==> config.mk <==
export PLATFORM = asap7
export DESIGN_NAME = ikaopll_audio_out_flat
export DESIGN_NICKNAME = d
export VERILOG_FILES = /design/src/rtl/ikaopll_audio_out_pkg.sv /design/src/rtl/ikaopll_audio_out_if.sv /design/src/rtl/ikaopll_sync_fifo.sv /design/src/rtl/ikaopll_audio_out.sv /design/src/flat_wrapper.sv
export SDC_FILE = /design/constraint.sdc
export NUM_CORES = 1
export LEC_CHECK = 0
export ABC_AREA = 1
export BUFFER_PORTS_ARGS = -buffer_cell BUFx2_ASAP7_75t_R
export CAP_MARGIN = 5
export CORE_UTILIZATION = 61
export CORNER = BC
export CTS_CLUSTER_SIZE = 16
export DETAILED_ROUTE_END_ITERATION = 16
export GPL_TIMING_DRIVEN = 1
export PLACE_DENSITY_LB_ADDON = 0.08
export SLEW_MARGIN = 20
export SYNTH_ARGS = -nofsm -noshare
export SYNTH_HDL_FRONTEND = slang
export SYNTH_SLANG_ARGS = --single-unit
==> constraint.sdc <==
# times in ps, capacitances in fF
create_clock -name i_EMUCLK -period 370 [get_ports i_EMUCLK]
set_input_delay 18.5 -clock i_EMUCLK [delete_from_list [all_inputs] [get_ports i_EMUCLK]]
set_output_delay 18.5 -clock i_EMUCLK [all_outputs]
set_load 1 [all_outputs]
==> src/rtl/ikaopll_audio_out_pkg.sv <==
// Shared widths, PCM sample type and saturation helper for the audio output path.
// Optional DC blocker is enabled by defining IKAOPLL_DCBLOCK_EN.
package ikaopll_audio_pkg;

    localparam int PCM_W = 16;
    localparam int ACC_W = 13;

    typedef logic signed [PCM_W-1:0] pcm_t;

    function automatic pcm_t sat16(input logic signed [19:0] x);
        pcm_t r;
        if (x > 20'sd32767)
            r = 16'sh7fff;
        else if (x < -20'sd32768)
            r = 16'sh8000;
        else
            r = x[15:0];
        return r;
    endfunction

endpackage

==> src/rtl/ikaopll_audio_out_if.sv <==
// Valid/ready PCM sample stream from the audio output block to its consumer.
// Master drives sample and valid; slave drives ready.
interface ikaopll_audio_out_if;
    import ikaopll_audio_pkg::*;

    logic o_SMPL_VALID;
    logic i_SMPL_READY;
    pcm_t o_SMPL;

    modport master (
        output o_SMPL_VALID,
        output o_SMPL,
        input  i_SMPL_READY
    );

    modport slave (
        input  o_SMPL_VALID,
        input  o_SMPL,
        output i_SMPL_READY
    );

endinterface

==> src/rtl/ikaopll_sync_fifo.sv <==
// Single-clock FIFO with registered level; a write into a full FIFO is dropped
// unless a read happens in the same cycle.
module ikaopll_sync_fifo #(
    parameter int W     = 16,
    parameter int DEPTH = 8,
    parameter int LW    = 7
) (
    input  logic          clk,
    input  logic          rst_n,
    input  logic          wr_en,
    input  logic [W-1:0]  wr_data,
    input  logic          rd_en,
    output logic [W-1:0]  rd_data,
    output logic [LW-1:0] level,
    output logic          full,
    output logic          empty,
    output logic          wr_drop
);

    localparam int AW = $clog2(DEPTH);

    logic [W-1:0]  mem_q [DEPTH];
    logic [AW-1:0] wp_q, wp_d;
    logic [AW-1:0] rp_q, rp_d;
    logic [LW-1:0] lvl_q, lvl_d;
    logic          do_wr, do_rd;

    assign empty   = (lvl_q == '0);
    assign full    = (lvl_q == LW'(DEPTH));
    assign level   = lvl_q;
    assign rd_data = mem_q[rp_q];

    always_comb begin
        do_rd   = rd_en & ~empty;
        do_wr   = wr_en & (~full | do_rd);
        wr_drop = wr_en & full & ~do_rd;
        // power-of-two depth lets the pointers wrap naturally
        wp_d    = wp_q + AW'(do_wr);
        rp_d    = rp_q + AW'(do_rd);
        lvl_d   = lvl_q + LW'(do_wr) - LW'(do_rd);
    end

    always_ff @(posedge clk or negedge rst_n) begin
        if (!rst_n) begin
            wp_q  <= '0;
            rp_q  <= '0;
            lvl_q <= '0;
            for (int i = 0; i < DEPTH; i++)
                mem_q[i] <= '0;
        end else begin
            wp_q  <= wp_d;
            rp_q  <= rp_d;
            lvl_q <= lvl_d;
            if (do_wr)
                mem_q[wp_q] <= wr_data;
        end
    end

endmodule

==> src/rtl/ikaopll_audio_out.sv <==
// Captures one DAC frame sum per strobe edge, scales/saturates to 16-bit PCM
// and queues it for a valid/ready consumer. IKAOPLL_DCBLOCK_EN adds a DC blocker.
module ikaopll_audio_out
    import ikaopll_audio_pkg::*;
#(
    parameter int FIFO_DEPTH = 8,
    parameter int GAIN_SHIFT = 3
) (
    input  logic                    i_EMUCLK,
    input  logic                    i_RST_n,
    input  logic                    i_ACC_SIGNED_STRB,
    input  logic signed [ACC_W-1:0] i_ACC_SIGNED,
    ikaopll_audio_out_if.master     smpl,
    output logic [6:0]              o_FIFO_LEVEL,
    output logic                    o_OVERFLOW,
    input  logic                    i_OVF_CLR
);

    logic              strb_z_q, strb_z_d;
    logic              cap_vld_q, cap_vld_d;
    logic [ACC_W-1:0]  cap_q, cap_d;
    logic              s_vld_q, s_vld_d;
    pcm_t              s_q, s_d;
    logic              ovf_q, ovf_d;
    logic signed [19:0] ext, scaled;
    logic              wr_en, wr_drop, f_full, f_empty;
    pcm_t              wr_data, rd_data;

    always_comb begin
        strb_z_d  = i_ACC_SIGNED_STRB;
        cap_vld_d = i_ACC_SIGNED_STRB & ~strb_z_q;
        cap_d     = cap_vld_d ? i_ACC_SIGNED : cap_q;
        ext       = {{(20-ACC_W){cap_q[ACC_W-1]}}, cap_q};
        scaled    = ext <<< GAIN_SHIFT;
        s_vld_d   = cap_vld_q;
        s_d       = cap_vld_q ? sat16(scaled) : s_q;
        ovf_d     = wr_drop ? 1'b1 : (i_OVF_CLR ? 1'b0 : ovf_q);
    end

    always_ff @(posedge i_EMUCLK or negedge i_RST_n) begin
        if (!i_RST_n) begin
            // held-high strobe at reset release must not look like an edge
            strb_z_q  <= 1'b1;
            cap_vld_q <= 1'b0;
            cap_q     <= '0;
            s_vld_q   <= 1'b0;
            s_q       <= '0;
            ovf_q     <= 1'b0;
        end else begin
            strb_z_q  <= strb_z_d;
            cap_vld_q <= cap_vld_d;
            cap_q     <= cap_d;
            s_vld_q   <= s_vld_d;
            s_q       <= s_d;
            ovf_q     <= ovf_d;
        end
    end

`ifdef IKAOPLL_DCBLOCK_EN
    logic               d_vld_q, d_vld_d;
    pcm_t               d_q, d_d, xp_q, xp_d;
    logic signed [19:0] yp_q, yp_d, x_e, xp_e, y;

    always_comb begin
        x_e     = {{4{s_q[15]}}, s_q};
        xp_e    = {{4{xp_q[15]}}, xp_q};
        y       = x_e - xp_e + yp_q - (yp_q >>> 8);
        d_vld_d = s_vld_q;
        d_d     = s_vld_q ? sat16(y) : d_q;
        xp_d    = s_vld_q ? s_q : xp_q;
        yp_d    = s_vld_q ? y : yp_q;
    end

    always_ff @(posedge i_EMUCLK or negedge i_RST_n) begin
        if (!i_RST_n) begin
            d_vld_q <= 1'b0;
            d_q     <= '0;
            xp_q    <= '0;
            yp_q    <= '0;
        end else begin
            d_vld_q <= d_vld_d;
            d_q     <= d_d;
            xp_q    <= xp_d;
            yp_q    <= yp_d;
        end
    end

    assign wr_en   = d_vld_q;
    assign wr_data = d_q;
`else
    assign wr_en   = s_vld_q;
    assign wr_data = s_q;
`endif

    ikaopll_sync_fifo #(
        .W     (PCM_W),
        .DEPTH (FIFO_DEPTH),
        .LW    (7)
    ) u_fifo (
        .clk     (i_EMUCLK),
        .rst_n   (i_RST_n),
        .wr_en   (wr_en),
        .wr_data (wr_data),
        .rd_en   (smpl.i_SMPL_READY),
        .rd_data (rd_data),
        .level   (o_FIFO_LEVEL),
        .full    (f_full),
        .empty   (f_empty),
        .wr_drop (wr_drop)
    );

    assign smpl.o_SMPL_VALID = ~f_empty;
    assign smpl.o_SMPL       = rd_data;
    assign o_OVERFLOW        = ovf_q;

endmodule
==> src/flat_wrapper.sv <==
// flat-port wrapper written by rule: the top's interface ports become plain ports
module ikaopll_audio_out_flat import ikaopll_audio_pkg::*;
#(
    parameter int FIFO_DEPTH = 8,
    parameter int GAIN_SHIFT = 3
)
  (i_EMUCLK, i_RST_n, i_ACC_SIGNED_STRB, i_ACC_SIGNED, o_FIFO_LEVEL, o_OVERFLOW, i_OVF_CLR, smpl_o_SMPL_VALID, smpl_o_SMPL, smpl_i_SMPL_READY);
  ikaopll_audio_out_if smpl_i ();
  input  logic i_EMUCLK;
  input  logic i_RST_n;
  input  logic i_ACC_SIGNED_STRB;
  input  logic signed [ACC_W-1:0] i_ACC_SIGNED;
  output logic [6:0] o_FIFO_LEVEL;
  output logic o_OVERFLOW;
  input  logic i_OVF_CLR;
  output wire logic [$bits(smpl_i.o_SMPL_VALID)-1:0] smpl_o_SMPL_VALID;
  output wire logic [$bits(smpl_i.o_SMPL)-1:0] smpl_o_SMPL;
  input wire logic [$bits(smpl_i.i_SMPL_READY)-1:0] smpl_i_SMPL_READY;
  assign smpl_o_SMPL_VALID = smpl_i.o_SMPL_VALID;
  assign smpl_o_SMPL = smpl_i.o_SMPL;
  assign smpl_i.i_SMPL_READY = smpl_i_SMPL_READY;
  ikaopll_audio_out #(.FIFO_DEPTH(FIFO_DEPTH), .GAIN_SHIFT(GAIN_SHIFT)) u_core (.i_EMUCLK(i_EMUCLK), .i_RST_n(i_RST_n), .i_ACC_SIGNED_STRB(i_ACC_SIGNED_STRB), .i_ACC_SIGNED(i_ACC_SIGNED), .smpl(smpl_i), .o_FIFO_LEVEL(o_FIFO_LEVEL), .o_OVERFLOW(o_OVERFLOW), .i_OVF_CLR(i_OVF_CLR));
endmodule
==> results.md, run 1 <==
* Vias in the first global route at 6651
* Leakage at 56.3 nW
* Root buf cell: BUFx4
* Fin crit period at 316 ps
* CORE AREA at 171 um2
* CTS H-Tree Depth at 4
* Final core area utilization at 72.8%
* Setup bufs post-CTS at 0
* WL/cell at 1.99 um
* CTS tree: done
* # diodes at 0
* Post-Syn Instances at 707
* Most frequent CP cell: NAND2x1
* Startpoint types: flop
* Buffers on Ports at 39
* Most used DFF post-synth: DFFASRHQNx1
* Crit path arrival time at 367 ps
* First-pass GRT wire length at 3360 um
* Dpl ws at 57.0 ps
* Relative slew margins at 48.3%
* Largest stage delay, worst path at 60 ps
* 1st-pass router iterations at 4
* Boundary Pins at 43
* Power Density at 25600 nW/um2
* Mapped cell area at 108 um2
* # setup viols final at 0
* HP Class: input port to flop
* CTS Sinks at 147
* Congestion Overflow GR at 0
* Cts hold-fix bufs at 52
* Synth unique cells at 31
* Clock transition at path regs at 13 ps
* Fin crit share at 85.3%
* Clock skew at 5.34 ps
* Worst-margin pin slew at 165 ps
* Max-capacitance violation count at 0
* Outcome: finished clean
* DR vias at 7236
* Final worst slack at 54.2 ps
* Cell Rows at 48
* Async set-reset flop share out of synthesis at 100%
* Die width at 15.3 um
* Crit-path cells: NAND2x1 > NOR2x2 > AOI21x1 > NAND2x1 > INVx1 > OAI21x1 > INVx1 > FAx1 > OR5x1 > NAND2x1 > OAI21x1 > XOR2x2
* Synth-to-Final Area Change at 16.0%
* Crit. End Element: flop
* Post-DP HPWL at 1260 um
* Initial DRC count at 172
* NumNets Final at 944
* Avg Synthesized Cell Area at 0.152 um2
* Crit Path Class: flop to flop
* GRT Resource Usage Total at 11.4%
* Synthesized flop and latch total at 147
* Yosys warns at 1
* Sequential area share after synthesis at 51.8%
* CTS Buf Count at 17
* Setup TNS at 0 ps
* Die Span Y at 15.3 um
* Number of gates resized after cts at 0
* Fin. Hold Viols at 0
* Final WL at 2060 um
* Largest net degree at the start of global routing at 53
* Worst-path maximum fanout at 6
* Vias per cell at 7.00
* Critical path required time at 421 ps
* Worst skew pair latency at 63 ps
* Routability cong. at 0.576
* Post-DRT Antenna Nets at 0
* DR DRC count at 0
* Starting Density at 62.8%
* Slowest cell on crit path: DFFASRHQNx1
* Max Root-Sink Buffers at 2
* RSZ-0062 raised after global routing: false
* Reg2Reg Setup Slack at 54 ps
* Die Area at 234 um2
* Slew Limit Fails at 0
* Layout cell share with drive strength beyond 1 at 25.5%
* VDD IR max at 5.82 mV
* F_max at 3170 MHz
-- cell type report --
type | count | area, um2
timing repair buffer | 98 | 7.32
clock inverter | 12 | 1.14
sequential | 147 | 55.7
inverter | 42 | 1.91
tie | 150 | 6.56
clock buffer | 20 | 4.01
multi-input combinational | 469 | 45.4
tap | 96 | 2.80
fill | 834 | 46.6
-- synth_stat cells (2+ instances only) --
| master | n | area, um2 |
|---|---|---|
| OAI21x1 | 16 | 1.87 |
| XOR2x2 | 16 | 2.57 |
| NAND2x1 | 84 | 7.35 |
| AND3x1 | 2 | 0.175 |
| BUFx6f | 8 | 1.17 |
| NAND2x2 | 9 | 1.31 |
| BUFx4f | 4 | 0.467 |
| DFFASRHQNx1 | 147 | 55.7 |
| AOI21x1 | 17 | 1.98 |
| AO21x2 | 7 | 0.714 |
| NOR2x2 | 4 | 0.583 |
| BUFx2 | 27 | 1.97 |
| OA21x2 | 65 | 6.63 |
| AND2x2 | 4 | 0.350 |
| BUFx3 | 7 | 0.612 |
| INVx1 | 39 | 1.71 |
| NOR2x1 | 61 | 5.34 |
| AO21x1 | 175 | 15.3 |
| AO32x1 | 2 | 0.233 |
| INVx2 | 2 | 0.117 |
-- power by group --
group | leakage [nW] | total, mW | internal (mW) | switching (mW)
sequential | 17.6 | 1.18 | 0.957 | 0.223
clock | 4.70 | 0.585 | 0.325 | 0.259
combinational | 34.0 | 1.43 | 0.776 | 0.657
-- worst paths after layout --
path | startpoint | endpoint | cells after the start
max | u_core.u_fifo.level[1]$_DFF_PN0_ | u_core.u_fifo.level[6]$_DFF_PN0_ | 12
min | i_ACC_SIGNED_STRB | u_core.strb_z_q$_DFF_PN1_ | 5
max reg2reg | u_core.u_fifo.level[1]$_DFF_PN0_ | u_core.u_fifo.level[6]$_DFF_PN0_ | 12
min reg2reg | u_core.s_q[8]$_DFFE_PN0P_ | u_core.u_fifo.mem_q[8]$_DFFE_PN0P_ | 1
max in group asynchronous | i_RST_n | u_core.u_fifo.mem_q[104]$_DFFE_PN0P_ | 5
min in group asynchronous | i_RST_n | u_core.u_fifo.mem_q[59]$_DFFE_PN0P_ | 4
-- cell families (layout without fill, tap and decap cells) --
kind of cell	count (synthesis)	count (layout)	synth area share, %
and+or+nand+nor	170	170	14.8
AOI/OAI and AO/OA	282	282	24.9
other	2	150	0.0813
adders and majority gates	1	1	0.190
xor gates and xnor gates	16	16	2.38
buffers and inverters	89	172	5.93
DFF	147	147	51.8
-- metrics by stage --
step / instance area, um2 / hold WS (ps) / cells / total power [mW]
finish: 125 / 2.64 / 1034 / 3.20
global route: 125 / 0.460 / 1034 / 3.29
global placement: 116 / 20.3 / 950 / 2.57
CTS: 125 / 1.14 / 1034 / 3.20
detailed placement: 116 / 20.5 / 950 / 2.60
floorplan: 114 / -7.29 / 855 / 2.40
-- placed cells by master, fill, tap and decap left out, drive strengths merged, types with 5 or more instances in the layout --
| master | Yosys | layout |
|---|---|---|
| AND2 | 5 | 5 |
| OAI21 | 16 | 16 |
| AOI21 | 17 | 17 |
| BUF | 47 | 118 |
| INV | 42 | 54 |
| AO21 | 182 | 182 |
| DFFASRHQN | 147 | 147 |
| XOR2 | 16 | 16 |
| TIEHI | 1 | 147 |
| NAND2 | 93 | 93 |
| OA21 | 65 | 65 |
| NOR2 | 65 | 65 |
-- flip-flops by register name, summed over array words and instances, names as in the netlist --
name,flops
u_core.u_fifo.level,7
u_core.u_fifo.mem_q,104
u_core.s_q,13
u_core.cap_q,13
u_core.u_fifo.wp_q,3
u_core.cap_vld_q,1
u_core.strb_z_q,1
u_core.s_vld_q,1
u_core.u_fifo.rp_q,3
u_core.o_OVERFLOW,1
-- metal layers --
metal	part of all wire, %	up-vias	routed length [um]	track usage [%]
M2	35	4064	723	26.6
M7	0	-	0	0
M5	2.3	0	47	2.61
M6	0	0	0	0
M4	11	42	229	2.89
M3	51	508	1060	23.6
M1	-	2622	-	-
-- critical path: cells and delay by family (launching register included) --
family | cells | cell delay, ps
XOR/XNOR | 1 | 25
AND/OR/NAND/NOR | 5 | 116
adder cells (fa/ha/maj) | 1 | 24
flip-flops | 1 | 60
buffers and inverters | 2 | 30
AO/OA/AOI/OAI | 3 | 46
No activity file was read; power rests on OpenSTA's default activity.
==> run 2, diff against run 1 <==
CORE_UTILIZATION = 66   (was 61)
clock period = 400 ps   (was 370 ps; I/O delays follow)
==> run 2 against run 1 <==
The run now ends with negative hold slack unresolved. Worst setup slack improved by 17 ps. Largest power group unchanged. Final area increased by 0.26%. Highest routed layer unchanged. Utilization up 6.6 points. Combinational power shrank 7%.
==> results.md, run 2 (synthesis gave the netlist of run 1 again) <==
* Clock transition at path regs at 11 ps
* Post-DRT Antenna Nets at 0
* Startpoint types: flop
* Crit path arrival time at 309 ps
* Power Density at 24100 nW/um2
* Largest net degree at the start of global routing at 74
* CTS Buf Count at 17
* # diodes at 0
* Starting Density at 68.3%
* Crit-path cells: BUFx3 > INVx1 > AO21x1 > AO21x1 > AO21x1 > NAND2x1 > BUFx2
* Initial DRC count at 180
* VDD IR max at 6.34 mV
* Vias in the first global route at 6565
* NumNets Final at 942
* Buffers on Ports at 39
* Congestion Overflow GR at 0
* Most flops, register: u_core.u_fifo.mem_q
* Most frequent CP cell: AO21x1
* Wire length on M3 at 1070 um
* First-pass GRT wire length at 3270 um
* Max-capacitance violation count at 0
* Crit Path Class: flop to primary output
* Die width at 14.8 um
* Largest registers: u_core.u_fifo.mem_q x104, u_core.cap_q x13, u_core.s_q x13
* Crit. End Element: primary output
* Die Span Y at 14.8 um
* Worst skew pair latency at 62 ps
* Worst-path maximum fanout at 29
* Area after DPL at 116 um2
* M4 wire len at 254 um
* Die Area at 218 um2
* Most common cell after layout, fill and taps aside: AO21x1
* M2 wire length at 657 um
* Outcome: finished with violations
* Boundary Pins at 43
* Largest stage delay, worst path at 76 ps
* Setup TNS at 0 ps
* Clock skew at 3.78 ps
* Critical path required time at 380 ps
* CTS Sinks at 147
* # setup viols final at 0
* Synth-to-Final Area Change at 16.3%
* Final Cell Area at 125 um2
* HP Class: input port to asynchronous set/reset pin
* Max Root-Sink Buffers at 2
* Leakage at 56.9 nW
* CORE AREA at 158 um2
* Worst-margin pin slew at 242 ps
* Fin. Hold Viols at 4
* Largest register FFs at 104
* Failing checks: negative hold slack
* Most frequent cells in the layout: 175 x AO21x1, 147 x DFFASRHQNx1, 147 x TIEHIx1
* Post-DP HPWL at 1260 um
* Slowest cell on crit path: INVx1
* F_max at 3040 MHz
* Fin crit period at 329 ps
* Setup bufs post-CTS at 0
* Number of gates resized after cts at 0
* Layout cell share with drive strength beyond 1 at 25.3%
* Fin crit share at 82.3%
* Cell Rows at 46
* Cts hold-fix bufs at 50
* Slew Limit Fails at 0
* GRT Resource Usage Total at 11.9%
* CTS tree: done
* DR DRC count at 0
* Final WL at 2020 um
* Routability cong. at 0.537
* WL/cell at 1.96 um
* Worst Hold Slack at -4.71 ps
* Vias per cell at 7.02
* Relative slew margins at 24.3%
* DR vias at 7218
* CTS H-Tree Depth at 4
* Root buf cell: BUFx4
* RSZ-0062 raised after global routing: false
* 1st-pass router iterations at 3
[run 2: cell count changes in the layout (fill, tap and decap cells not counted), sizes merged]
| cell | before | now |
|---|---|---|
| INV | 54 | 47 |
| BUF | 118 | 123 |
[run 2: layer usage]
| layer | GRT usage, % | vias up | part of all wire [%] |
|---|---|---|---|
| M1 | - | 2618 | - |
| M5 | 2.82 | 0 | 2.0 |
| M6 | 0 | 0 | 0 |
| M7 | 0 | - | 0 |
| M2 | 26.8 | 4016 | 33 |
| M4 | 3.45 | 44 | 13 |
| M3 | 25.2 | 540 | 53 |
[run 2: critical path, delay by kind of cell, from the launching register on]
family,cells,cell delay [ps]
DFF,1,39
buffers and inverters,3,125
and+or+nand+nor,1,11
AOI/OAI and AO/OA,3,64
[run 2: path summary, 6_finish.rpt]
path	start	end	slack [ps]	depth (start not counted)
setup / recovery	u_core.u_fifo.rp_q[1]$_DFF_PN0_	smpl_o_SMPL[14]	71	7
hold / removal	i_RST_n	u_core.u_fifo.mem_q[61]$_DFFE_PN0P_	-5	3
setup reg to reg	u_core.u_fifo.level[2]$_DFF_PN0_	u_core.u_fifo.level[6]$_DFF_PN0_	74	12
hold reg to reg	u_core.s_q[7]$_DFFE_PN0P_	u_core.u_fifo.mem_q[7]$_DFFE_PN0P_	35	1
max in group asynchronous	i_RST_n	u_core.strb_z_q$_DFF_PN1_	306	3
min in group i_EMUCLK	i_ACC_SIGNED[10]	u_core.cap_q[10]$_DFFE_PN0P_	6	5
[run 2: power breakdown]
part,internal [mW],switching [mW]
sequential,0.886,0.205
combinational,0.717,0.616
clock,0.373,0.214
[run 2: metrics by stage]
step                utilization, %  std cells  hold WS [ps]  setup slack [ps]  power, mW
floorplan                        -        855         -5.79               105       2.22
global placement              73.5        945          21.8              94.5       2.38
detailed placement            73.5        945          22.0              83.3       2.40
CTS                           79.4       1027          1.65              74.8       3.00
global route                  79.4       1028          2.93              62.0       3.09
finish                        79.4       1028         -4.71              70.9       3.01
[run 2: final cells by class]
cell class | count | area [um2]
Sequential cell | 147 | 55.7
Multi-Input combinational cell | 469 | 45.4
Fill cell | 713 | 32.4
Timing Repair Buffer | 96 | 7.22
Tie cell | 150 | 6.56
Clock buffer | 27 | 5.31
Tap cell | 92 | 2.68
Inverter | 42 | 1.91
Clock inverter | 5 | 0.379
==> run 3, diff against run 2 <==
CORE_UTILIZATION = 61   (was 66)
clock period = 320 ps   (was 400 ps; I/O delays follow)
==> run 3 against run 2 <==
The run now ends clean. Largest power group unchanged. Sequential power is 24% higher. Register-to-register slack worse by 50 ps. Clock-buffer cell count shrank 8. Final cell count grew 2.4%. First-iteration DRC count is 12% lower. Clock power grew 9.0%.
==> results.md, run 3 (synthesis gave the netlist of run 1 again) <==
* Worst skew pair latency at 63 ps
* CTS Sinks at 147
* Most flops, register: u_core.u_fifo.mem_q
* Crit. End Element: flop
* F_max at 3380 MHz
* DR vias at 7168
* Initial DRC count at 158
* Setup TNS at 0 ps
* WL/cell at 1.96 um
* Root buf cell: BUFx4
* Routability cong. at 0.561
* Clock skew at 4.94 ps
* GRT Resource Usage Total at 11.3%
* Vias per cell at 6.81
* Startpoint types: flop
* Worst Setup SP: u_core.u_fifo.level[3]$_DFF_PN0_
* Leakage at 57.0 nW
* Cell Rows at 48
* Die Span Y at 15.3 um
* Max-capacitance violation count at 0
* Slew Limit Fails at 0
* Die Area at 234 um2
* # diodes at 0
* VDD IR max at 6.67 mV
* Worst-margin pin slew at 185 ps
* Cts hold-fix bufs at 66
* Power Density at 29100 nW/um2
* Fin crit share at 92.5%
* Starting Density at 62.8%
* Boundary Pins at 43
* Fin. Hold Viols at 0
* First-pass GRT wire length at 3340 um
* 1st-pass router iterations at 4
* DR DRC count at 0
* Worst r2r src: u_core.u_fifo.level[3]$_DFF_PN0_
* CTS tree: done
* Buffers on Ports at 39
* Most frequent cells in the layout: 175 x AO21x1, 147 x DFFASRHQNx1, 147 x TIEHIx1
* Worst-path maximum fanout at 8
* Post-DRT Antenna Nets at 0
* Setup bufs post-CTS at 0
* Final Power at 3.68 mW
* Critical path required time at 371 ps
* Synth-to-Final Area Change at 17.4%
* Crit path arrival time at 347 ps
* Congestion Overflow GR at 0
* CTS Buf Count at 17
* Die width at 15.3 um
* Layout cell share with drive strength beyond 1 at 27.0%
* Crit Path Class: flop to flop
* CTS H-Tree Depth at 4
* Vias in the first global route at 6892
* Largest net degree at the start of global routing at 53
* Number of gates resized after cts at 0
* Outcome: finished clean
* HP Class: input port to asynchronous set/reset pin
* Largest register FFs at 104
* # setup viols final at 0
* Final WL at 2060 um
* Fin crit period at 296 ps
* CORE AREA at 171 um2
* Relative slew margins at 42.3%
* RSZ-0062 raised after global routing: false
* Clock transition at path regs at 14 ps
* NumNets Final at 963
* Max Root-Sink Buffers at 2
* Most common cell after layout, fill and taps aside: AO21x1
* Post-DP HPWL at 1280 um
* Largest registers: u_core.u_fifo.mem_q x104, u_core.cap_q x13, u_core.s_q x13
==> run 3: cell types whose count changed in the layout (fill, tap and decap cells not counted) <==
cell | previous run | this run
BUFx12 | 5 | 0
BUFx3 | 5 | 11
INVx5 | 0 | 7
CKINVDCx6p67 | 0 | 1
BUFx2 | 90 | 105
BUFx8 | 4 | 1
==> run 3: worst max-delay path, stage by stage, from the launching register on <==
cell and delay, ps:
DFFASRHQNx1 66, NAND2x2 18, NOR2x2 11, AOI21x1 26, NAND2x1 13, INVx1 10, OAI21x1 10, INVx1 15
FAx1 25, OR5x1 39, NAND2x1 13, OAI21x1 10, XOR2x2 25
==> run 3: final cells by class <==
type	instances	area, um2
repair buffers	117	8.84
multi-input cells	469	45.4
inverters	42	1.91
clock buffers	19	3.62
flip-flops and latches	147	55.7
fillers	849	45.2
tie cells	150	6.56
well taps	96	2.80
clock inverters	13	1.44
==> run 3: power breakdown <==
| part | internal (mW) | leakage, nW | switching (mW) |
|---|---|---|---|
| Combinational | 0.909 | 35.0 | 0.781 |
| Clock | 0.341 | 4.35 | 0.299 |
| Sequential | 1.11 | 17.6 | 0.240 |
| Total | 2.36 | 57.0 | 1.32 |
==> run 3: worst paths after layout <==
check / slack, ps / cells past startpoint / to
worst max-delay path: 24 / 12 / u_core.u_fifo.level[6]$_DFF_PN0_
worst min-delay path: 2 / 5 / u_core.strb_z_q$_DFF_PN1_
worst max register to register: 24 / 12 / u_core.u_fifo.level[6]$_DFF_PN0_
worst min register to register: 35 / 1 / u_core.u_fifo.mem_q[14]$_DFFE_PN0P_
max in group asynchronous: 240 / 5 / u_core.u_fifo.mem_q[14]$_DFFE_PN0P_
min in group i_EMUCLK: 4 / 5 / u_core.u_fifo.rp_q[0]$_DFF_PN0_
==> run 3: metal layers <==
layer / vias to the layer above / global-route usage (%) / part of all wire [%] / routed length (um)
M2: 4024 / 25.1 / 33 / 689
M1: 2660 / - / - / -
M3: 437 / 24.7 / 54 / 1110
M4: 47 / 2.95 / 11 / 220
M5: 0 / 2.36 / 1.8 / 37
M6: 0 / 0 / 0 / 0
M7: - / 0 / 0 / 0
==> run 3: metrics by stage <==
stage | cell area [um2] | utilization, % | cells | setup slack, ps | hold WS, ps
floorplan | 114 | - | 855 | 25.2 | -9.79
global placement | 116 | 67.9 | 955 | 33.8 | 17.8
detailed placement | 116 | 67.9 | 955 | 25.0 | 17.7
CTS | 126 | 73.7 | 1053 | 23.8 | 0.0517
global route | 126 | 73.7 | 1053 | 14.3 | 0.858
finish | 126 | 73.7 | 1053 | 24.1 | 2.44
